The PDK used here is IHP SG13G2 with a modified .lib file: the timing, capacitance and power values were changed, while the .lef, .gds and wire RC files are unchanged. All results below are for the modified .lib, and differ from what the original PDK gives.

$ cat src/rtl/seq_axil_regs.sv
// AXI4-Lite register bank for the sequencer: run/stop, stop source, program-memory address/data/write-enable, status readback.
// Latency: write commit 1 cycle after both AW and W are captured, bvalid the cycle after; rdata/rvalid 1 cycle after AR.
// Backpressure: AW/W refused while bvalid is held (bready low); AR refused while rvalid is held (rready low).
module seq_axil_regs #(
    parameter int ADDR_W     = 8,
    parameter int AXI_ADDR_W = 5
) (
    input  logic                  s00_axi_aclk,
    input  logic                  s00_axi_areset,
    input  logic [AXI_ADDR_W-1:0] s00_axi_awaddr,
    input  logic                  s00_axi_awvalid,
    output logic                  s00_axi_awready,
    input  logic [31:0]           s00_axi_wdata,
    input  logic [3:0]            s00_axi_wstrb,
    input  logic                  s00_axi_wvalid,
    output logic                  s00_axi_wready,
    output logic [1:0]            s00_axi_bresp,
    output logic                  s00_axi_bvalid,
    input  logic                  s00_axi_bready,
    input  logic [AXI_ADDR_W-1:0] s00_axi_araddr,
    input  logic                  s00_axi_arvalid,
    output logic                  s00_axi_arready,
    output logic [31:0]           s00_axi_rdata,
    output logic [1:0]            s00_axi_rresp,
    output logic                  s00_axi_rvalid,
    input  logic                  s00_axi_rready,
    input  logic                  eos_in,
    input  logic [31:0]           mem_rdata,
    output logic                  stop_reg,
    output logic                  stop_src,
    output logic [ADDR_W-1:0]     mem_addr,
    output logic [31:0]           mem_din,
    output logic                  mem_we,
    output logic                  mem_we_pulse
);

    logic              awready_q, wready_q, arready_q, bvalid_q, rvalid_q;
    logic              aw_full_q, w_full_q;
    logic [2:0]        aw_idx_q;
    logic [31:0]       w_data_q;
    logic [3:0]        w_strb_q;
    logic [31:0]       rdata_q;
    logic              stop_q, wea_q, src_q, pulse_q;
    logic [ADDR_W-1:0] addr_q;
    logic [31:0]       data_q;

    logic              aw_hs, w_hs, ar_hs, commit, b_free;
    logic              awready_d, wready_d, arready_d, pulse_d;
    logic [31:0]       old_val, wr_val, rd_val;
    logic              unused_addr_bits;

    assign unused_addr_bits = ^{s00_axi_awaddr[1:0], s00_axi_araddr[1:0]};

    function automatic logic [31:0] reg_value(input logic [2:0] idx);
        logic [31:0] v;
        v = '0;
        case (idx)
            3'd0:    v = {31'd0, stop_q};
            3'd1:    v = {31'd0, eos_in};
            3'd2:    v = {31'd0, wea_q};
            3'd3:    v = 32'(addr_q);
            3'd4:    v = data_q;
            3'd6:    v = {31'd0, src_q};
            3'd7:    v = mem_rdata;
            default: v = '0;
        endcase
        return v;
    endfunction

    function automatic logic [31:0] byte_merge(input logic [31:0] old, input logic [31:0] wd,
                                               input logic [3:0] strb);
        logic [31:0] res;
        res = old;
        for (int b = 0; b < 4; b++) begin
            if (strb[b]) res[8*b +: 8] = wd[8*b +: 8];
        end
        return res;
    endfunction

    always_comb begin
        aw_hs     = awready_q & s00_axi_awvalid;
        w_hs      = wready_q & s00_axi_wvalid;
        ar_hs     = arready_q & s00_axi_arvalid;
        commit    = aw_full_q & w_full_q;
        // Re-arming while the B beat is being consumed keeps back-to-back writes at one per 3 cycles.
        b_free    = ~bvalid_q | s00_axi_bready;
        awready_d = s00_axi_awvalid & ~awready_q & ~aw_full_q & b_free;
        wready_d  = s00_axi_wvalid & ~wready_q & ~w_full_q & b_free;
        arready_d = s00_axi_arvalid & ~arready_q & ~rvalid_q;
        old_val   = reg_value(aw_idx_q);
        rd_val    = reg_value(s00_axi_araddr[4:2]);
        wr_val    = byte_merge(old_val, w_data_q, w_strb_q);
        pulse_d   = commit & (aw_idx_q == 3'd2) & w_strb_q[0] & ~wea_q & w_data_q[0];
    end

    always_ff @(posedge s00_axi_aclk or posedge s00_axi_areset) begin
        if (s00_axi_areset) begin
            awready_q <= 1'b0;
            wready_q  <= 1'b0;
            arready_q <= 1'b0;
            bvalid_q  <= 1'b0;
            rvalid_q  <= 1'b0;
            aw_full_q <= 1'b0;
            w_full_q  <= 1'b0;
            aw_idx_q  <= '0;
            w_data_q  <= '0;
            w_strb_q  <= '0;
            rdata_q   <= '0;
            stop_q    <= 1'b0;
            wea_q     <= 1'b0;
            src_q     <= 1'b0;
            pulse_q   <= 1'b0;
            addr_q    <= '0;
            data_q    <= '0;
        end else begin
            awready_q <= awready_d;
            wready_q  <= wready_d;
            arready_q <= arready_d;
            pulse_q   <= pulse_d;

            if (commit) begin
                aw_full_q <= 1'b0;
            end else if (aw_hs) begin
                aw_full_q <= 1'b1;
                aw_idx_q  <= s00_axi_awaddr[4:2];
            end

            if (commit) begin
                w_full_q <= 1'b0;
            end else if (w_hs) begin
                w_full_q <= 1'b1;
                w_data_q <= s00_axi_wdata;
                w_strb_q <= s00_axi_wstrb;
            end

            if (commit) begin
                bvalid_q <= 1'b1;
                case (aw_idx_q)
                    3'd0:    stop_q <= wr_val[0];
                    3'd2:    wea_q  <= wr_val[0];
                    3'd3:    addr_q <= wr_val[ADDR_W-1:0];
                    3'd4:    data_q <= wr_val;
                    3'd6:    src_q  <= wr_val[0];
                    default: ;
                endcase
            end else if (s00_axi_bready) begin
                bvalid_q <= 1'b0;
            end

            if (ar_hs) begin
                rvalid_q <= 1'b1;
                rdata_q  <= rd_val;
            end else if (s00_axi_rready) begin
                rvalid_q <= 1'b0;
            end
        end
    end

    assign s00_axi_awready = awready_q;
    assign s00_axi_wready  = wready_q;
    assign s00_axi_arready = arready_q;
    assign s00_axi_bvalid  = bvalid_q;
    assign s00_axi_bresp   = 2'b00;
    assign s00_axi_rvalid  = rvalid_q;
    assign s00_axi_rdata   = rdata_q;
    assign s00_axi_rresp   = 2'b00;
    assign stop_reg        = stop_q;
    assign stop_src        = src_q;
    assign mem_addr        = addr_q;
    assign mem_din         = data_q;
    assign mem_we          = wea_q;
    assign mem_we_pulse    = pulse_q;

endmodule

$ cat config.mk
export PLATFORM = ihp-sg13g2
export DESIGN_NAME = seq_axil_regs
export DESIGN_NICKNAME = d
export VERILOG_FILES = /design/src/rtl/seq_axil_regs.sv
export SDC_FILE = /design/constraint.sdc
export NUM_CORES = 1
export LEC_CHECK = 0
export BUFFER_PORTS_ARGS = -buffer_cell sg13g2_buf_2
export CAP_MARGIN = 10
export CORE_MARGIN = 20
export CORE_UTILIZATION = 27
export DETAILED_ROUTE_END_ITERATION = 10
export LIB_FILES = /design/modified/sg13g2_stdcell_typ_1p20V_25C.lib
export PLACE_DENSITY = 0.52
export SLEW_MARGIN = 10
export SYNTH_ARGS = -nofsm -noshare
export SYNTH_HDL_FRONTEND = slang
export SYNTH_SLANG_ARGS = --single-unit
$ cat constraint.sdc
create_clock -name s00_axi_aclk -period 3.75 [get_ports s00_axi_aclk]
set_input_delay 0.1875 -clock s00_axi_aclk [delete_from_list [all_inputs] [get_ports s00_axi_aclk]]
set_output_delay 0.1875 -clock s00_axi_aclk [all_outputs]
set_load 0.02 [all_outputs]
$ cat ihp-sg13g2_excerpts/config.mk
# Some lines of ihp-sg13g2/config.mk
# A value set with ?= is a default, which the design's own settings replace.
export DONT_USE_CELLS += \
sg13g2_lgcp_1 \
sg13g2_sighold \
sg13g2_slgcp_1 \
sg13g2_dfrbp_2
export IO_PLACER_V ?= Metal2
export IO_PLACER_H ?= Metal3
export CORE_MARGIN ?= 17.5
export PLACE_DENSITY ?= 0.65
export MIN_ROUTING_LAYER    ?= Metal2
export MAX_ROUTING_LAYER    ?= Metal5
$ cat ihp-sg13g2_excerpts/tech.lef
# Some lines of ihp-sg13g2/lef/sg13g2_tech.lef
LAYER Metal1
  TYPE ROUTING ;
  DIRECTION HORIZONTAL ;
  PITCH 0.42 ;
  WIDTH 0.16 ;
END Metal1
LAYER Metal2
  TYPE ROUTING ;
  DIRECTION VERTICAL ;
  PITCH 0.48 ;
  WIDTH 0.20 ;
END Metal2
LAYER Metal3
  TYPE ROUTING ;
  DIRECTION HORIZONTAL ;
  PITCH 0.42 ;
  WIDTH 0.20 ;
END Metal3
LAYER Metal4
  TYPE ROUTING ;
  DIRECTION VERTICAL ;
  PITCH 0.48 ;
  WIDTH 0.20 ;
END Metal4
LAYER Metal5
  TYPE ROUTING ;
  DIRECTION HORIZONTAL ;
  PITCH 0.42 ;
  WIDTH 0.20 ;
END Metal5
# Some lines of ihp-sg13g2/lef/sg13g2_stdcell.lef
SITE CoreSite
  CLASS CORE ;
  SIZE 0.48 BY 3.78 ;
END CoreSite
$ cat ihp-sg13g2_excerpts/setRC.tcl
# Some lines of ihp-sg13g2/setRC.tcl
# kohm/um and pF/um, for estimates until the routed wires are extracted.
set_layer_rc -layer Metal2 -resistance 2.53519E-03 -capacitance 1.69121E-04
set_layer_rc -layer Metal3 -resistance 1.54329E-03 -capacitance 1.82832E-04
set_layer_rc -layer Metal4 -resistance 6.31424E-04 -capacitance 1.66454E-04
set_layer_rc -layer Metal5 -resistance 6.84051E-04 -capacitance 8.57431E-05
set_wire_rc -signal -resistance 2.07259E-03 -capacitance 1.73072E-04
set_wire_rc -clock -resistance 2.48603E-03 -capacitance 1.44812E-04
$ cat ihp-sg13g2_excerpts/modified/cells.lib
/* Modified .lib (not the original IHP SG13G2 values) */
/* Excerpt of the modified library that the flow read. Cells: for some kinds of gate, the type with
   the most instances after synthesis. Some cells of the worst setup path after synthesis are
   included. Some of that path's arcs have their delay table, with only the index points near the
   path's slews and loads. Of an arc's conditions, only those that set its delay on the path are
   kept. Further tables are examples, with their first few index points only. Everything else is
   left out. */
/* /design/modified/sg13g2_stdcell_typ_1p20V_25C.lib (modified) */
library (sg13g2_stdcell_typ_1p20V_25C) {
  delay_model : table_lookup;
  capacitive_load_unit (1,pf);
  leakage_power_unit : "1pW";
  time_unit : "1ns";
  voltage_unit : "1V";
  input_threshold_pct_fall : 50;
  input_threshold_pct_rise : 50;
  nom_voltage : 1.2;
  output_threshold_pct_fall : 50;
  output_threshold_pct_rise : 50;
  slew_lower_threshold_pct_fall : 20;
  slew_lower_threshold_pct_rise : 20;
  slew_upper_threshold_pct_fall : 80;
  slew_upper_threshold_pct_rise : 80;
  power_lut_template (POWER_7x7ds1) {
    variable_1 : input_transition_time;
    variable_2 : total_output_net_capacitance;
  }
  lu_table_template (TIMING_DELAY_7x7ds1) {
    variable_1 : input_net_transition;
    variable_2 : total_output_net_capacitance;
  }
  power_lut_template (passive_POWER_7x1ds1) {
    variable_1 : input_transition_time;
  }
  cell (sg13g2_a22oi_1) {
    area : 10.8486;
    cell_leakage_power : 173.581;
    pin (Y) {
      direction : "output";
      function : "!((A1*A2)+(B1*B2))";
      max_capacitance : 0.3;
      timing () {
        related_pin : "A1";
        timing_sense : negative_unate;
        timing_type : combinational;
        cell_rise (TIMING_DELAY_7x7ds1) {
          index_1 ("0.0186, 0.0966");
          index_2 ("0.001, 0.0234");
          values ( \
            "0.094091, 0.322857", \
            "0.142729, 0.380809" \
          );
        }
      }
    }
    pin (A1) {
      direction : "input";
      capacitance : 0.00360019;
    }
    pin (A2) {
      direction : "input";
      capacitance : 0.003591;
    }
    pin (B1) {
      direction : "input";
      capacitance : 0.00352393;
    }
    pin (B2) {
      direction : "input";
      capacitance : 0.00349785;
    }
  }
  cell (sg13g2_and2_1) {
    area : 9.072;
    cell_leakage_power : 116.969;
    pin (X) {
      direction : "output";
      function : "(A*B)";
      max_capacitance : 0.3;
      timing () {
        related_pin : "A";
        timing_sense : positive_unate;
        timing_type : combinational;
        cell_rise (TIMING_DELAY_7x7ds1) {
          index_1 ("0.0186, 0.0966, 0.174");
          index_2 ("0.001, 0.0234, 0.039");
          values ( \
            "0.0716013, 0.145889, 0.193088", \
            "0.106366, 0.181705, 0.228822", \
            "0.12918, 0.205411, 0.252772" \
          );
        }
      }
    }
    pin (A) {
      direction : "input";
      capacitance : 0.00274596;
    }
    pin (B) {
      direction : "input";
      capacitance : 0.00273901;
    }
  }
  cell (sg13g2_buf_1) {
    area : 7.2576;
    cell_leakage_power : 142.309;
    pin (X) {
      direction : "output";
      function : "A";
      max_capacitance : 0.3;
    }
    pin (A) {
      direction : "input";
      capacitance : 0.00221812;
    }
  }
  cell (sg13g2_buf_16) {
    area : 45.36;
    pin (X) {
      direction : "output";
      function : "A";
      max_capacitance : 4.8;
      timing () {
        related_pin : "A";
        timing_sense : positive_unate;
        timing_type : combinational;
        cell_rise (TIMING_DELAY_7x7ds1) {
          index_1 ("0.0186, 0.0966");
          index_2 ("0.001, 0.3744");
          values ( \
            "0.0727605, 0.168925", \
            "0.121693, 0.219409" \
          );
        }
      }
    }
    pin (A) {
      direction : "input";
      capacitance : 0.0167089;
    }
  }
  cell (sg13g2_buf_8) {
    area : 23.5872;
    pin (X) {
      direction : "output";
      function : "A";
      max_capacitance : 2.4;
      timing () {
        related_pin : "A";
        timing_sense : positive_unate;
        timing_type : combinational;
        cell_fall (TIMING_DELAY_7x7ds1) {
          index_1 ("0.0186, 0.0966");
          index_2 ("0.001, 0.1872");
          values ( \
            "0.081953, 0.167159", \
            "0.130257, 0.217036" \
          );
        }
      }
    }
    pin (A) {
      direction : "input";
      capacitance : 0.00839446;
    }
  }
  cell (sg13g2_dfrbpq_1) {
    area : 48.9888;
    cell_leakage_power : 541.147;
    pin (Q) {
      direction : "output";
      function : "IQ";
      max_capacitance : 0.3;
      timing () {
        related_pin : "CLK";
        timing_sense : non_unate;
        timing_type : rising_edge;
        cell_rise (TIMING_DELAY_7x7ds1) {
          index_1 ("0.0186, 0.0966, 0.174");
          index_2 ("0.001, 0.0234");
          values ( \
            "0.175069, 0.248143", \
            "0.217149, 0.290866", \
            "0.245898, 0.31948" \
          );
        }
      }
    }
    pin (CLK) {
      direction : "input";
      capacitance : 0.00335131;
      internal_power () {
        rise_power (passive_POWER_7x1ds1) {
          index_1 ("0.0186, 0.0966");
          values ( \
            "0.0145818, 0.0140719" \
          );
        }
      }
    }
    pin (D) {
      direction : "input";
      capacitance : 0.00171774;
    }
    pin (RESET_B) {
      direction : "input";
      capacitance : 0.00615486;
    }
    ff (IQ,IQN) {
      clear : "RESET_B'";
      clocked_on : "CLK";
      next_state : "D";
    }
  }
  cell (sg13g2_inv_1) {
    area : 5.4432;
    cell_leakage_power : 74.3438;
    pin (Y) {
      direction : "output";
      function : "!(A)";
      max_capacitance : 0.3;
      timing () {
        related_pin : "A";
        timing_sense : negative_unate;
        timing_type : combinational;
        cell_rise (TIMING_DELAY_7x7ds1) {
          index_1 ("0.0186, 0.0966, 0.174");
          index_2 ("0.001, 0.0234");
          values ( \
            "0.0277623, 0.114611", \
            "0.0537751, 0.171962", \
            "0.0667701, 0.217391" \
          );
        }
      }
    }
    pin (A) {
      direction : "input";
      capacitance : 0.0030395;
    }
  }
  cell (sg13g2_mux2_1) {
    area : 18.144;
    cell_leakage_power : 243.876;
    pin (X) {
      direction : "output";
      function : "(!S*A0)+(S*A1)";
      max_capacitance : 0.3;
      timing () {
        related_pin : "S";
        timing_sense : negative_unate;
        timing_type : combinational;
        when : "(A0 * !A1)";
        cell_rise (TIMING_DELAY_7x7ds1) {
          index_1 ("0.0186, 0.0966");
          index_2 ("0.001, 0.0234, 0.039");
          values ( \
            "0.147919, 0.236549, 0.292463", \
            "0.190545, 0.279308, 0.33524" \
          );
        }
      }
      internal_power () {
        related_pin : "S";
        rise_power (POWER_7x7ds1) {
          index_1 ("0.0186, 0.0966");
          index_2 ("0.001, 0.0234");
          values ( \
            "0.0135244, 0.0140915", \
            "0.0133883, 0.0139266" \
          );
        }
      }
    }
    pin (A0) {
      direction : "input";
      capacitance : 0.00333666;
    }
    pin (A1) {
      direction : "input";
      capacitance : 0.00346153;
    }
    pin (S) {
      direction : "input";
      capacitance : 0.00606037;
    }
  }
  cell (sg13g2_nand2_1) {
    area : 7.2576;
    cell_leakage_power : 84.4954;
    pin (Y) {
      direction : "output";
      function : "!(A*B)";
      max_capacitance : 0.3;
      internal_power () {
        related_pin : "B";
        rise_power (POWER_7x7ds1) {
          index_1 ("0.0186, 0.0966");
          index_2 ("0.001, 0.0234, 0.039");
          values ( \
            "0.00249359, 0.0026822, 0.00265065", \
            "0.00229858, 0.00250818, 0.00251482" \
          );
        }
      }
    }
    pin (A) {
      direction : "input";
      capacitance : 0.00343426;
    }
    pin (B) {
      direction : "input";
      capacitance : 0.00354396;
    }
  }
  cell (sg13g2_nand2_2) {
    area : 10.8864;
    pin (Y) {
      direction : "output";
      function : "!(A*B)";
      max_capacitance : 0.6;
      timing () {
        related_pin : "B";
        timing_sense : negative_unate;
        timing_type : combinational;
        cell_fall (TIMING_DELAY_7x7ds1) {
          index_1 ("0.0186, 0.0966, 0.174");
          index_2 ("0.001, 0.0468, 0.078");
          values ( \
            "0.0496389, 0.197114, 0.295522", \
            "0.0848861, 0.251826, 0.351294", \
            "0.104675, 0.29852, 0.402495" \
          );
        }
      }
    }
    pin (A) {
      direction : "input";
      capacitance : 0.00665403;
    }
    pin (B) {
      direction : "input";
      capacitance : 0.00679862;
    }
  }
  cell (sg13g2_nor2_2) {
    area : 10.8864;
    pin (Y) {
      direction : "output";
      function : "!(A+B)";
      max_capacitance : 0.3;
      timing () {
        related_pin : "B";
        timing_sense : negative_unate;
        timing_type : combinational;
        cell_rise (TIMING_DELAY_7x7ds1) {
          index_1 ("0.174, 0.3294, 0.6408");
          index_2 ("0.001, 0.0234");
          values ( \
            "0.0758181, 0.197168", \
            "0.0936867, 0.250096", \
            "0.117147, 0.325154" \
          );
        }
      }
    }
    pin (A) {
      direction : "input";
      capacitance : 0.00603545;
    }
    pin (B) {
      direction : "input";
      capacitance : 0.00582849;
    }
  }
  cell (sg13g2_nor2b_1) {
    area : 9.072;
    cell_leakage_power : 119.837;
    pin (Y) {
      direction : "output";
      function : "!(A+!B_N)";
      max_capacitance : 0.3;
    }
    pin (A) {
      direction : "input";
      capacitance : 0.00304042;
    }
    pin (B_N) {
      direction : "input";
      capacitance : 0.00235657;
    }
  }
  cell (sg13g2_o21ai_1) {
    area : 9.072;
    cell_leakage_power : 97.5128;
    pin (Y) {
      direction : "output";
      function : "!((A1+A2)*B1)";
      max_capacitance : 0.3;
      timing () {
        related_pin : "A1";
        timing_sense : negative_unate;
        timing_type : combinational;
        cell_rise (TIMING_DELAY_7x7ds1) {
          index_1 ("0.0186, 0.0966, 0.174");
          index_2 ("0.001, 0.0234, 0.039");
          values ( \
            "0.0735256, 0.24599, 0.364082", \
            "0.104883, 0.281635, 0.400039", \
            "0.125272, 0.312142, 0.430979" \
          );
        }
      }
    }
    pin (A1) {
      direction : "input";
      capacitance : 0.00330412;
    }
    pin (A2) {
      direction : "input";
      capacitance : 0.00327379;
    }
    pin (B1) {
      direction : "input";
      capacitance : 0.00314544;
    }
  }
  cell (sg13g2_or2_1) {
    area : 9.072;
    cell_leakage_power : 99.9586;
    pin (X) {
      direction : "output";
      function : "(A+B)";
      max_capacitance : 0.3;
      timing () {
        related_pin : "A";
        timing_sense : positive_unate;
        timing_type : combinational;
        cell_rise (TIMING_DELAY_7x7ds1) {
          index_1 ("0.0186, 0.0966, 0.174");
          index_2 ("0.001, 0.0234, 0.039");
          values ( \
            "0.0614397, 0.133352, 0.180694", \
            "0.101948, 0.174431, 0.22183", \
            "0.128072, 0.201502, 0.248857" \
          );
        }
      }
    }
    pin (A) {
      direction : "input";
      capacitance : 0.00291312;
    }
    pin (B) {
      direction : "input";
      capacitance : 0.0027106;
    }
  }
  cell (sg13g2_tielo) {
    area : 7.2576;
    cell_leakage_power : 83.3011;
    pin (L_LO) {
      direction : "output";
      function : "0";
    }
  }
}
# results with the modified .lib
[Cells and area after synthesis, for the excerpt's cell types]
Instances and area
  dfrbpq_1: number 122, area of all instances 5976.6 µm²
  nand2_1: number 73, area of all instances 529.8 µm²
  mux2_1: number 71, area of all instances 1288.2 µm²
  o21ai_1: number 56, area of all instances 508.0 µm²
  a22oi_1: number 32, area of all instances 347.2 µm²
  buf_1: number 16, area of all instances 116.1 µm²
  inv_1: number 8, area of all instances 43.5 µm²
  nor2b_1: number 5, area of all instances 45.4 µm²
  buf_8: number 4, area of all instances 94.3 µm²
  nor2_2: number 4, area of all instances 43.5 µm²
  buf_16: number 2, area of all instances 90.7 µm²
  nand2_2: number 2, area of all instances 21.8 µm²
  and2_1: number 2, area of all instances 18.1 µm²
  or2_1: number 2, area of all instances 18.1 µm²
  tielo: number 1, area of all instances 7.3 µm²
  types not in the excerpt (17): number 58, area of all instances 660.4 µm²
  total: number 458, area of all instances 9809.3 µm²

[Slew, load and delay along the worst setup path after synthesis]
Ideal clock, no wire load.
Launch
  path type: reg2reg
  launch clock arrival: 0.0000 ns
Arc by arc
  dfrbpq_1: timing arc CLK -> Q, edges rise -> rise, input slew 0.0000 ns, fanout 1, output load 0.0170 pF, arc delay 0.2171 ns
  buf_16: timing arc A -> X, edges rise -> rise, input slew 0.0880 ns, fanout 7, output load 0.0240 pF, arc delay 0.1223 ns
  nand3_1: timing arc C -> Y, edges rise -> fall, input slew 0.0302 ns, fanout 4, output load 0.0141 pF, arc delay 0.2084 ns
  nor2_2: timing arc B -> Y, edges fall -> rise, input slew 0.2057 ns, fanout 2, output load 0.0122 pF, arc delay 0.1438 ns
  buf_8: timing arc A -> X, edges rise -> rise, input slew 0.1204 ns, fanout 10, output load 0.0420 pF, arc delay 0.1530 ns
  nand2_2: timing arc B -> Y, edges rise -> fall, input slew 0.0500 ns, fanout 1, output load 0.0082 pF, arc delay 0.0884 ns
  buf_8: timing arc A -> X, edges fall -> fall, input slew 0.0648 ns, fanout 8, output load 0.0480 pF, arc delay 0.1324 ns
  mux2_1: timing arc S -> X, edges fall -> rise, input slew 0.0451 ns, fanout 1, output load 0.0017 pF, arc delay 0.1652 ns
End of the path
  data arrival time: 1.2306 ns
  data required time: 3.6127 ns
  slack: 2.3822 ns

# results with the modified .lib
==> flow_metrics.tcl <==
set metrics [dict create \
    final_cell_mix "buf_2, dfrbpq_1, nand2_1" \
    fmax_mhz 475 \
    utilization_pct 39.4 \
    grt_use_metal3_pct 9.92 \
    setup_slack_ns 1.65 \
    violations "max-fanout violations" \
    fp.coreArea_sq_um 35200 \
    nets 837 \
    worst_setup_path_start_kind "register" \
    wirelength_microns 23900 \
    area_delta_synth_final_pct 41.4 \
    slew_violations 0 \
    cp_top_family "buffers and inverters" \
    num_antenna_cells 0 \
    metal2_usage_pct 14.4 \
    gp_congestion 0.584 \
    min_path_type "input pin to register" \
    end_kind "register" \
    multiInputGateArea_sq_um 3300 \
    fin_area_sq_um 13900 \
    cts_resized 0 \
    crit_cells 5 \
    dpl_cell_area_sq_um 11200 \
    outcome "finished with violations" \
    relSlewSlack_pct 75.4 \
    syn_area_per_cell_sq_um 21.4 \
    antenna_found_initial 0 \
    reg2reg_from "w_full_q" \
    internal_power_mw 4.84 \
    layout.area.seq_sq_um 5980 \
    reg2reg_slack_ns 1.65 \
    p_sw_share_pct 19.2 \
    die_area_sq_um 53200 \
    worstMarginPinSlew_ns 0.618 \
    seqPwrFrac_pct 54.0 \
    p_leak_nw 2040 \
    num_vias 4362 \
    worstPathCellList "nand2_1, nor2b_1, buf_1, buf_1, mux2_1" \
    crit_type "register to register" \
    final_common_cell "buf_2" \
    rsz0062_at_grt "false" \
    grt_pass1_wl_microns 35600 \
    finalSetupViolations 0 \
    ios 171 \
    die_h_microns 231 \
    fin_skew_ns 0.0211 \
    cts_tree "done" \
    power.density_nw_per_um2 432 \
    critPathBufInv 2 \
    start_util_pct 27.9 \
    period_needed_ns 2.10 \
    crit_top_cell "buf_1" \
    r2r_end "w_data_q[29]" \
    drv_fanout 1 \
    syn-cell-area_sq_um 9810 \
    crit_path_end "w_data_q[29]" \
    drt_first_pass_iters 4 \
    pre_cts_slack_ns 1.57 \
    insertion_delay_ns 0.51 \
    crit_slowest_cell "nor2b_1" \
    synthCells 458 \
    grt_use_total_pct 5.96 \
    cts_max_path_buffers 3 \
    tap_cells 0 \
    cp.required_ns 4.11 \
    hpwl_microns 18600 \
    final_layout_size_suffix_gt1_share_pct 29.9 \
    p_comb_share_pct 15.4 \
    cap_violations 0 \
    crit_fanout 8 \
    power_frac_clock_pct 30.6 \
    busiest_layer "Metal2" \
    crit_arrival_ns 2.46 \
    min_period_over_period_pct 56.1 \
    switchingPower_mw 1.15 \
    cts-root-buf "buf_8" \
    dieWidth_microns 231 \
    metal4_usage_pct 0 \
    min_path_cells 3 \
    grt_pass1_vias 4696 \
    cts_sinks 122 \
    grt_start_max_net_pins 17 \
    synth_cell_type_count 32 \
    ctsHtreeMaxLevel 5 \
    rr_worst_depth 5 \
    hold_viol_final 0 \
    ys_warn_count 1 \
    rows 49 \
    cts_buffers 49 \
    cp-startpoint "w_full_q" \
    fill_cells 2124 \
    path_clk_slew_ns 0.03 \
    ys_seq_elements 122 \
    max_stage_delay_ns 0.48 \
    routed_via_density 5.78 \
    tns_ns 0 \
    ys_seq_area_share_pct 60.9 \
    ant_nets 0 \
    drc 0 \
    routedWlPerCell_microns 31.7 \
    peakVddDrop_mv 5.41 \
    first_iter_violations 204 \
    port_buffers 162 \
    grt-ovfl-total 0 \
]
-- layer usage --
metal | routed length [microns] | vias to the layer above | part of all wire, %
Metal5 | 0 | - | 0
Metal4 | 141 | 0 | 0.59
Metal3 | 11100 | 20 | 46
Metal2 | 12700 | 2050 | 53
Metal1 | - | 2292 | -
-- worst min-delay path: cells and delay by family --
kind,cells,cell delay [ns]
compound gates,2,0.23
buf+inv,1,0.09
-- cells by family (layout without fill, tap and decap cells) --
| family | count (synthesis) | after routing | share of synthesized area [%] |
|---|---|---|---|
| mux | 72 | 72 | 13.5 |
| buf+inv | 46 | 340 | 5.33 |
| simple gates | 119 | 119 | 10.0 |
| other cells | 1 | 4 | 0.0740 |
| compound gates | 98 | 98 | 10.1 |
| flops | 122 | 122 | 60.9 |
-- cells in the mapped netlist --
master	n	area share (%)
a21o_1	1	0.13
a21oi_1	1	0.092
a221oi_1	8	1.2
a22oi_1	32	3.5
and2_1	2	0.18
and3_1	1	0.13
and4_1	1	0.15
buf_1	16	1.2
buf_16	2	0.92
buf_2	10	0.92
buf_4	6	0.89
buf_8	4	0.96
dfrbpq_1	122	61
inv_1	8	0.44
mux2_1	71	13
mux4_1	1	0.39
nand2_1	73	5.4
nand2_2	2	0.22
nand2b_1	14	1.3
nand3_1	2	0.18
nand3b_1	2	0.26
nand4_1	1	0.11
nor2_1	3	0.22
nor2_2	4	0.44
nor2b_1	5	0.46
nor3_1	3	0.28
nor3_2	1	0.17
nor4_1	2	0.22
o21ai_1	56	5.2
or2_1	2	0.18
or2_2	1	0.11
tielo	1	0.074
-- power by group through the flow --
stage	clock network, mW	logic [mW]	registers [mW]
floorplan	0	0.601	3.29
global placement	0	0.873	3.25
detailed placement	0	0.882	3.27
CTS	1.85	0.934	3.24
global route	1.92	1.00	3.28
finish	1.83	0.923	3.24
-- repair_timing --
item	in CTS	in global routing
hold endpoints to repair	68	1
setup buffers	0	0
hold buffers	67	1
endpoints found under the setup margin	0	0
-- worst min path at each step --
stage | start | to | slack, ns
2_1_floorplan | s00_axi_rready | s00_axi_rvalid | 0.27
3_3_place_gp | s00_axi_arready | s00_axi_arready | 0.30
3_5_place_dp | s00_axi_arready | s00_axi_arready | 0.30
4_1_cts | mem_rdata[16] | s00_axi_rdata[16] | 0.002
5_1_grt | mem_rdata[31] | s00_axi_rdata[31] | 0.04
6_report | mem_rdata[31] | s00_axi_rdata[31] | 0.04
-- through the flow --
stage               hold slack (ns)  power [mW]  cells
CTS                         0.00234        6.03    754
finish                       0.0415        5.99    755
global route                 0.0419        6.20    755
floorplan                     0.272        3.90    461
detailed placement            0.303        4.15    632
global placement              0.298        4.13    632
-- area by class of cell --
| class | instances | share of cell area (%) |
|---|---|---|
| inverter | 8 | 0.327 |
| clock buffer | 55 | 11.5 |
| sequential | 122 | 43.1 |
| timing repair buffer | 277 | 21.1 |
| multi-input combinational | 289 | 23.8 |
| tie | 4 | 0.209 |
Note: power is estimated with default switching activity, not from simulation.
